===== src/rtl/click_decoder.sv =====
// Single/double click classifier: synchronises a debounced press pulse, detects its rising
// edge and decides whether a second press follows within WINDOW cycles.
module click_decoder #(
    parameter int unsigned WINDOW = 15000000
) (
    input  logic       clk_50MHZ,
    input  logic       reset,
    input  logic       btn_in,
    output logic       single_click,
    output logic       double_click,
    output logic       pending,
    output logic [7:0] press_count
);

    typedef enum logic {
        IDLE  = 1'b0,
        WAIT2 = 1'b1
    } state_t;

    localparam logic [23:0] TIMER_LAST = 24'(WINDOW - 1);

    state_t      state_q, state_d;
    logic [23:0] timer_q, timer_d;
    logic        s1_q, s1_d;
    logic        s2_q, s2_d;
    logic        s3_q, s3_d;
    logic        single_q, single_d;
    logic        double_q, double_d;
    logic        pending_q, pending_d;
    logic [7:0]  count_q, count_d;
    logic        rise;

    // s1/s2 resolve metastability; s3 is only history for the edge detect
    assign rise = s2_q & ~s3_q;

    always_comb begin
        s1_d      = btn_in;
        s2_d      = s1_q;
        s3_d      = s2_q;
        state_d   = state_q;
        timer_d   = timer_q;
        single_d  = 1'b0;
        double_d  = 1'b0;
        pending_d = pending_q;
        count_d   = count_q + {7'd0, rise};

        unique case (state_q)
            IDLE: begin
                timer_d = 24'd0;
                if (rise) begin
                    state_d   = WAIT2;
                    pending_d = 1'b1;
                end
            end
            WAIT2: begin
                // A rise on the final timer cycle still counts as the second press
                if (rise) begin
                    state_d   = IDLE;
                    timer_d   = 24'd0;
                    double_d  = 1'b1;
                    pending_d = 1'b0;
                end else if (timer_q == TIMER_LAST) begin
                    state_d   = IDLE;
                    timer_d   = 24'd0;
                    single_d  = 1'b1;
                    pending_d = 1'b0;
                end else begin
                    timer_d = timer_q + 24'd1;
                end
            end
            default: begin
                state_d   = IDLE;
                timer_d   = 24'd0;
                pending_d = 1'b0;
            end
        endcase
    end

    always_ff @(posedge clk_50MHZ) begin
        if (reset) begin
            state_q   <= IDLE;
            timer_q   <= 24'd0;
            s1_q      <= 1'b0;
            s2_q      <= 1'b0;
            s3_q      <= 1'b0;
            single_q  <= 1'b0;
            double_q  <= 1'b0;
            pending_q <= 1'b0;
            count_q   <= 8'd0;
        end else begin
            state_q   <= state_d;
            timer_q   <= timer_d;
            s1_q      <= s1_d;
            s2_q      <= s2_d;
            s3_q      <= s3_d;
            single_q  <= single_d;
            double_q  <= double_d;
            pending_q <= pending_d;
            count_q   <= count_d;
        end
    end

    assign single_click = single_q;
    assign double_click = double_q;
    assign pending      = pending_q;
    assign press_count  = count_q;

endmodule


===== config.mk =====
export PLATFORM = ihp-sg13g2
export DESIGN_NAME = click_decoder
export DESIGN_NICKNAME = d
export VERILOG_FILES = /design/src/rtl/click_decoder.sv
export SDC_FILE = /design/constraint.sdc
export NUM_CORES = 1
export LEC_CHECK = 0
export ABC_AREA = 0
export BUFFER_PORTS_ARGS = -buffer_cell sg13g2_buf_4
export CAP_MARGIN = 15
export CORE_UTILIZATION = 64
export CTS_BUF_LIST = sg13g2_buf_16
export DETAILED_ROUTE_END_ITERATION = 7
export GPL_TIMING_DRIVEN = 1
export PLACE_DENSITY = 0.87
export SETUP_SLACK_MARGIN = 0.02
export SYNTH_ARGS = -nofsm -noshare
export SYNTH_HDL_FRONTEND = slang
export SYNTH_SLANG_ARGS = --single-unit

===== constraint.sdc =====
create_clock -name clk_50MHZ -period 2 [get_ports clk_50MHZ]
set_clock_uncertainty 0.2 [all_clocks]
set_input_delay 0.2 -clock clk_50MHZ [delete_from_list [all_inputs] [get_ports clk_50MHZ]]
set_output_delay 0.2 -clock clk_50MHZ [all_outputs]
set_load 0.01 [all_outputs]

* Word level (Yosys, flattened, before mapping)
Cells that the tools add are included.
** Storage, ports and cells
- Register bits :: 39
- Input bits :: 3
- Output and inout bits :: 11
- Word-level logic and storage cells :: 32
** Operators by class
- Add/sub/neg operators :: 2
- Equal/unequal tests :: 3
- Mux-type cells :: 12
- Bitwise logic cells :: 3
- Reduce and logical (&&, ||, !) cells :: 3
** Operators with widths (number)
- 24-bit two-way mux :: 2
- 24-bit case mux with 2 select lines :: 1
- 24-bit by 1-bit adder with 24-bit output (second input constant) :: 1
- 24-bit equality test (second input constant) :: 1
- 8-bit by 1-bit adder with 8-bit output :: 1
- 1-bit two-way mux :: 7
- 1-bit case mux with 2 select lines :: 2
- 3-bit by 1-bit inequality test with 1-bit output (second input constant) :: 1
- 3-bit OR reduction :: 1
- 2-bit inequality test (second input constant) :: 1
- 1-bit NOT :: 2
- 2-bit AND reduction :: 1
- 2-bit OR reduction :: 1
- 1-bit bitwise AND :: 1

* Depth between registers and ports, before layout
Gate-level depths: netlist of the first run.
- Word-level depth :: 4
- Mapped depth :: 6
- Gate-level depth less buffers :: 4

* Worst setup path before layout of the first run
Ideal clock, no wire load.
- Path kind :: register to register
- From :: register timer_q[13]
- To :: register timer_q[10]
- Setup time :: 0.126 ns
- Arrival time :: 0.999 ns
- Data required time :: 1.674 ns
- Slack :: 0.676 ns
- Cell stages (with the launch flop) :: 6
- Path buffers :: 1
- Clock period less this slack :: 1.324 ns
- Cell sequence :: dfrbpq_1 -> and3_1 -> nand4_1 -> nor4_2 -> buf_8 -> nor3_1
** Between the ends
- Longest elaborated chain between the ends :: 4
** Ends and longest elaborated chain
- start: declaration :: RTL line 23 : logic [23:0] timer_q, timer_d;
- start signal: assignment :: RTL line 92 : timer_q <= timer_d;
- 24-bit equality test :: RTL line 62 : end else if (timer_q == TIMER_LAST) begin
- 24-bit two-way mux :: RTL line 62
- 24-bit two-way mux :: RTL line 57 : if (rise) begin
- 24-bit case mux with 2 select lines :: RTL line 47 : unique case (state_q)
No other way between the ends.
A chain may end at the register's enable or synchronous reset.

* Worst setup path after layout of the first run
- From :: register timer_q[0]
- To :: register timer_q[22]
** Between the ends
- Longest elaborated chain between the ends :: 4
- Elaborated cells on any way between the ends :: 5
- Those cells by class :: 1 x add/sub; 1 x eq/ne; 3 x mux
** Ends and longest elaborated chain (RTL line)
- 24-bit by 1-bit adder with 24-bit output / 24-bit equality test (equally long branches) :: 68, 62
- 24-bit two-way mux (*) :: 62
- 24-bit two-way mux (*) :: 57
- 24-bit case mux with 2 select lines (*) :: 47
Every way passes the cells marked *; elsewhere a longest branch is shown, timed or not.

==> results of run 1 <==
per-layer routing:
metal	routed length [um]	share of wire, %	global-route usage [%]
Metal3	2400	41	10.1
Metal5	0	0	0
Metal2	3220	56	19.5
Metal4	183	3.2	0
power by group:
part           internal, mW  switching [mW]
Combinational        0.0160          0.0221
Clock                 0.654           0.245
Sequential             1.07         0.00474
final cells by class:
class                      count  area share, %
inverter                       8          0.965
multi-input combinational    141           34.5
clock buffer                   9           9.05
tie                           39           6.27
sequential                    39           42.3
clock inverter                 1          0.121
timing repair buffer          26           6.71
kinds of logic (layout without fill, tap and decap cells):
group | Yosys count | in the layout
xor+xnor | 18 | 18
flops | 39 | 39
simple gates | 96 | 96
other cells | 1 | 39
buf+inv | 20 | 44
mux | 1 | 1
compound gates | 26 | 26
worst max-delay path, delay by kind of cell (launching register included):
family	cells	cell delay, ns
AO/OA/AOI/OAI	1	0.15
AND/OR/NAND/NOR	3	0.84
buffers and inverters	1	0.16
flip-flops	1	0.24
placed cells by master, fill, tap and decap left out, types with 3 or more instances in the layout:
master	n
inv_1	9
o21ai_1	13
nor4_1	4
xnor2_1	12
buf_1	10
nor2_1	12
nand3b_1	6
tiehi	39
dfrbpq_1	39
nor2b_1	5
nor3_1	16
and4_1	5
nand2_1	10
nand3_1	8
xor2_1	6
a221oi_1	10
or3_1	9
nand4_1	9
buf_16	9
buf_4	13
and2_1	3
synthesized netlist by cell type (5+ instances only):
cell type  count  share of area, %
xnor2_1       12               4.8
a221oi_1      10               4.0
nor3_1        16               4.0
nand3b_1       6               2.1
nor2_1        12               2.4
or3_1          9               3.1
nand4_1        9               2.7
and4_1         5               2.0
nand3_1        8               2.0
dfrbpq_1      39                53
nand2_1       10               2.0
nor2b_1        5               1.2
inv_1          8               1.2
xor2_1         6               2.4
buf_1          9               1.8
o21ai_1       13               3.2
registers in the layout (all words and copies together) (netlist names):
signal	flops
timer_q	24
press_count	8
double_click	1
pending	1
s1_q	1
s2_q	1
s3_q	1
single_click	1
state_q	1
worst max path at each step:
stage / slack (ns) / cells after the start / to
2_1_floorplan: 0.68 / 5 / timer_q[10]$_SDFF_PP0_
3_3_place_gp: 0.40 / 5 / timer_q[22]$_SDFF_PP0_
3_5_place_dp: 0.30 / 5 / timer_q[22]$_SDFF_PP0_
4_1_cts: 0.29 / 5 / timer_q[22]$_SDFF_PP0_
5_1_grt: 0.16 / 5 / timer_q[22]$_SDFF_PP0_
6_report: 0.26 / 5 / timer_q[22]$_SDFF_PP0_
through the flow:
step,instance area (um2),instances
5_1_grt,4510,263
3_3_place_gp,4070,251
2_1_floorplan,3910,239
4_1_cts,4510,263
6_report,4510,263
3_5_place_dp,4070,251
==> reports/qor.csv, run 1 <==
stage;metric;value;unit
sta;worst-margin pin slew;0.426;ns
run;total of max-cap violations;0;
setup_path;slowest CP cell;nand4_1;
power_and_ir_drop;leakage power;87.8;nW
power_and_ir_drop;VDD IR-drop max;0.00318;V
setup_path;WS Path Type;flop to flop;
sta;pins over their fanout limit;0;
setup_path;Max stage delay on crit path;0.37;ns
global_routing;first-pass GRT wire length;9.57;mm
route;wire length per cell;22.1;um
route;Pre-antenna DRT Iters;4;
logic_synthesis;top_reg_cell synth;dfrbpq_1;
worst_hold_path;Hold Crit Start;s1_q$_SDFF_PP0_;
global_routing;largest net degree at the start of global routing;9;
logic_synthesis;library cells used by synthesis;31;
setup_path;crit path launch;timer_q[0]$_SDFF_PP0_;
sta;total negative slack;0;ns
placement;Routability Congestion;0.445;
placement;pre-CTS WS;0.304;ns
sta;final hold vios;0;
logic_synthesis;XOR/XNOR Fraction of Synth Area;7.19;%
route;vias per std cell;6.08;
worst_hold_path;WHS Path Cells;1;
sta;fin crit period;1.74;ns
logic_synthesis;post-synthesis simple-gate area fraction;27.1;%
setup_path;reg-to-reg setup timing slack;0.26;ns
clocking;CTS clock-pin slew for the worst setup and hold paths;0.02;ns
die;area of the core;0.00538;mm2
setup_path;Worst Setup End Kind;flop;
layout;storage element area;0.00191;mm2
setup_path;Arr. time, crit path;1.54;ns
clocking;Max H-tree Level;3;
clocking;cts-stage hold buffer count;2;
die;Die Y;110;um
sta;Final Slew Violations;0;
logic_synthesis;Cell Area, Synth;0.00363;mm2
die;die width;110;um
setup_path;crit-path cells;nand4_1 -> or3_1 -> buf_1 -> or3_1 -> a221oi_1;
global_routing;vias in the first global route;1592;
die;die area;0.0122;mm2
layout;Finished Core Util;83.9;%
setup_path;Critical Path Fanout Max;8;
sta;worst hold slack;0.0615;ns
sta;Peak Freq;576;MHz
logic_synthesis;Syn Area/Cell;18.1;um2
layout;fill cell count;180;
sta;Final Worst Setup Slack;0.263;ns
sta;RSZ-0062 raised after global routing;no;
sta;Final setup viols;0;
clocking;clock sink count;39;
route;Total Wirelength;5.80;mm
placement;IO Port Bufs;13;
layout;area of the multi-input gates;0.00156;mm2
clocking;root buffer cell;buf_16;
logic_synthesis;register bit count reported by yosys;39;
route;Via Count;1600;
setup_path;R2R depth;5;
clocking;CTS buffer count;9;
logic_synthesis;post-synthesis mux area share;0.500;%
route;ANT nets after route;0;
route;DR iter-0 viols;79;
layout;fraction of layout cells with a size suffix above 1;10.3;%
worst_hold_path;Tightest Hold Check Type;flop to flop;
sta;Tcrit/Tclk final;86.9;%
clocking;later-pin clock latency in the skew report;0.16;ns
power_and_ir_drop;Power Total;2.01;mW
power_and_ir_drop;PD cells;446;mW/mm2
setup_path;CP Launch Type;flop;
layout;nets;267;
status;run status;finished, final reports clean;
placement;DP HPWL;4.07;mm
die;# IOs;14;
layout;Area Overhead vs Synth;24.2;%
clocking;Resized cells post-CTS;0;
setup_path;crit-path most repeated cell;or3_1;
die;Tap Count;0;
logic_synthesis;largest family of logic cells by synthesized area;simple AND/OR/NAND/NOR gates;
logic_synthesis;post-synthesis compound-gate area fraction;8.09;%
layout;antenna diode count;0;
setup_path;Worst EP required;1.81;ns
clocking;post-CTS setup repair buffer count;0;
logic_synthesis;register area share after synthesis;52.6;%
setup_path;reg-to-reg endpoint;timer_q[22]$_SDFF_PP0_;
die;starting density of the core;67.5;%
sta;Slew Limit Headroom;83.0;%
clocking;worst-case clock buffer depth;2;
global_routing;gr ovfl total;0;
clocking;CTS tree;done;
route;drt drc;0;
global_routing;initial antenna violation count;0;
logic_synthesis;cell count after synthesis;201;
global_routing;Total GRT Usage;7.09;%
setup_path;r2r startpoint;timer_q[0]$_SDFF_PP0_;
worst_hold_path;WHS Endpoint;s2_q$_SDFF_PP0_;
die;num rows;19;
logic_synthesis;yosys warns;1;
Power figures use the tool's default switching activity.
==> run 2, diff against run 1 <==
--- a/config.mk
+++ b/config.mk
@@ -8,11 +8,12 @@
 export ABC_AREA = 0
 export BUFFER_PORTS_ARGS = -buffer_cell sg13g2_buf_4
 export CAP_MARGIN = 15
-export CORE_UTILIZATION = 64
-export CTS_BUF_LIST = sg13g2_buf_16
+export CORE_UTILIZATION = 65
+export CTS_BUF_LIST = sg13g2_buf_8
 export DETAILED_ROUTE_END_ITERATION = 7
 export GPL_TIMING_DRIVEN = 1
-export PLACE_DENSITY = 0.87
+export HOLD_SLACK_MARGIN = 0.03
+export PLACE_DENSITY = 0.88
 export SETUP_SLACK_MARGIN = 0.02
 export SYNTH_ARGS = -nofsm -noshare
 export SYNTH_HDL_FRONTEND = slang
==> reports/qor.csv, run 2 (same netlist as run 1, synthesis figures left out) <==
stage;metric;value;unit;change
setup_path;Critical Path Fanout Max;8;;unchanged
global_routing;initial antenna violation count;0;;unchanged
setup_path;instance count on the critical path;5;;unchanged
sta;worst-margin pin slew;0.326;ns;-0.101 ns
route;DR WL Metal4;110;um;-40%
clocking;Resized cells post-CTS;0;;unchanged
setup_path;Worst Setup End Kind;flop;;
layout;antenna diode count;0;;unchanged
clocking;worst-case clock buffer depth;2;;unchanged
setup_path;CP top delay family;simple AND/OR/NAND/NOR gates;;
sta;Final Slew Violations;0;;unchanged
die;num rows;19;;unchanged
route;Pre-antenna DRT Iters;4;;unchanged
setup_path;Max stage delay on crit path;0.31;ns;-0.06 ns
route;highest metal used;Metal4;;
clocking;clock sink count;39;;unchanged
clocking;CTS clock-pin slew for the worst setup and hold paths;0.03;ns;about the same
die;Die Y;110;um;-0.53%
route;ANT nets after route;0;;unchanged
setup_path;slowest CP cell;nand3_1;;
placement;Routability Congestion;0.446;;about the same
setup_path;Worst EP required;1.82;ns;about the same
setup_path;R2R depth;5;;unchanged
clocking;CTS buffer count;9;;unchanged
power_and_ir_drop;leakage power;89.8;nW;+2.3%
setup_path;r2r startpoint;timer_q[5]$_SDFF_PP0_;;
layout;cell area after layout;0.00430;mm2;-4.7%
layout;fill cell count;204;;+13%
sta;Peak Freq;598;MHz;+3.9%
power_and_ir_drop;PD cells;379;mW/mm2;-15%
die;area of the core;0.00534;mm2;-0.64%
power_and_ir_drop;Power Total;1.63;mW;-19%
sta;final hold vios;0;;unchanged
setup_path;crit-path cells;nand3_1 -> or3_1 -> buf_1 -> or3_1 -> a221oi_1;;
status;run status;finished, final reports clean;;
layout;Top reg by flops;timer_q;;
setup_path;CP Launch Type;flop;;
run;total of max-cap violations;0;;unchanged
layout;nets;266;;-0.37%
setup_path;crit path launch;timer_q[5]$_SDFF_PP0_;;
global_routing;gr ovfl total;0;;unchanged
setup_path;crit-path most repeated cell;or3_1;;
global_routing;largest net degree at the start of global routing;9;;unchanged
placement;Area after DPL;0.00406;mm2;about the same
route;vias per std cell;5.83;;-4.2%
setup_path;Arr. time, crit path;1.49;ns;-0.05 ns
clocking;CTS tree;done;;
global_routing;Total GRT Usage;6.81;%;-0.29 points
route;Via Count;1527;;-4.6%
layout;fraction of layout cells with a size suffix above 1;9.92;%;-0.34 points
layout;max reg flops;24;;unchanged
die;die area;0.0120;mm2;-1.0%
die;Tap Count;0;;unchanged
die;starting density of the core;68.0;%;+0.44 points
clocking;Max H-tree Level;3;;unchanged
sta;total negative slack;0;ns;unchanged
sta;Slew Limit Headroom;87.0;%;+4.0 points
clocking;root buffer cell;buf_8;;
global_routing;vias in the first global route;1561;;-1.9%
sta;worst hold slack;0.0567;ns;-0.00485 ns
layout;most frequent cells in the layout;39 x dfrbpq_1, 39 x tiehi, 16 x nor3_1;;
route;Metal3 wire length;2.16;mm;-9.7%
layout;area of the multi-input gates;0.00156;mm2;unchanged
clocking;later-pin clock latency in the skew report;0.17;ns;about the same
layout;storage element area;0.00191;mm2;unchanged
worst_hold_path;Tightest Hold Check Type;flop to flop;;
layout;Finished Core Util;80.4;%;-3.5 points
sta;Final setup viols;0;;unchanged
worst_hold_path;Hold Crit Start;s1_q$_SDFF_PP0_;;
die;die width;110;um;-0.53%
power_and_ir_drop;VDD IR-drop max;0.00502;V;+58%
global_routing;first-pass GRT wire length;9.16;mm;-4.3%
sta;pins over their fanout limit;0;;unchanged
setup_path;worst path bufs/invs;1;;unchanged
route;wire length per cell;20.7;um;-6.2%
route;Total Wirelength;5.42;mm;-6.5%
route;WL Metal2;3.15;mm;-2.3%
worst_hold_path;WHS Path Cells;1;;unchanged
sta;fin crit period;1.67;ns;-0.0652 ns
placement;IO Port Bufs;13;;unchanged
placement;DP HPWL;4.02;mm;-1.4%
route;drt drc;0;;unchanged
sta;RSZ-0062 raised after global routing;no;;
sta;Tcrit/Tclk final;83.6;%;-3.3 points
route;DR iter-0 viols;125;;+58%
layout;Area Overhead vs Synth;18.3;%;
setup_path;WS Path Type;flop to flop;;
die;# IOs;14;;unchanged
## run 2: cell count changes in the layout (fill, tap and decap cells not counted), sizes merged
cell,delta
dlygate4sd3,-1
## run 2: routing by layer
layer   up-vias  GRT usage (%)
Metal5        -              0
Metal4        0              0
Metal3       27           9.35
Metal2      659           19.2
Metal1      841              -
## run 2: worst paths after layout
kind | end | slack, ns
max reg2reg | timer_q[20]$_SDFF_PP0_ | 0.33
max | timer_q[20]$_SDFF_PP0_ | 0.33
min reg2reg | s2_q$_SDFF_PP0_ | 0.06
min | s2_q$_SDFF_PP0_ | 0.06
## run 2: cell type report
class / instances / area share [%]
inverter: 8 / 1.01
clock buffer: 9 / 4.94
clock inverter: 1 / 0.127
timing repair buffer: 25 / 6.63
tie: 39 / 6.59
sequential: 39 / 44.4
multi-input combinational: 141 / 36.3
## run 2: what timing repair did
item                      in CTS  in global routing
setup buffers                  0                  0
hold endpoints to repair       1                  0
hold buffers                   1                  0
## run 2: power by group
part,internal (mW),switching [mW]
sequential,1.07,0.00421
combinational,0.0150,0.0213
clock,0.331,0.190
## run 2: per-stage QoR
step	std cells	setup slack, ns
2_1_floorplan	239	0.676
3_3_place_gp	251	0.403
3_5_place_dp	251	0.344
4_1_cts	262	0.337
5_1_grt	262	0.209
6_report	262	0.328
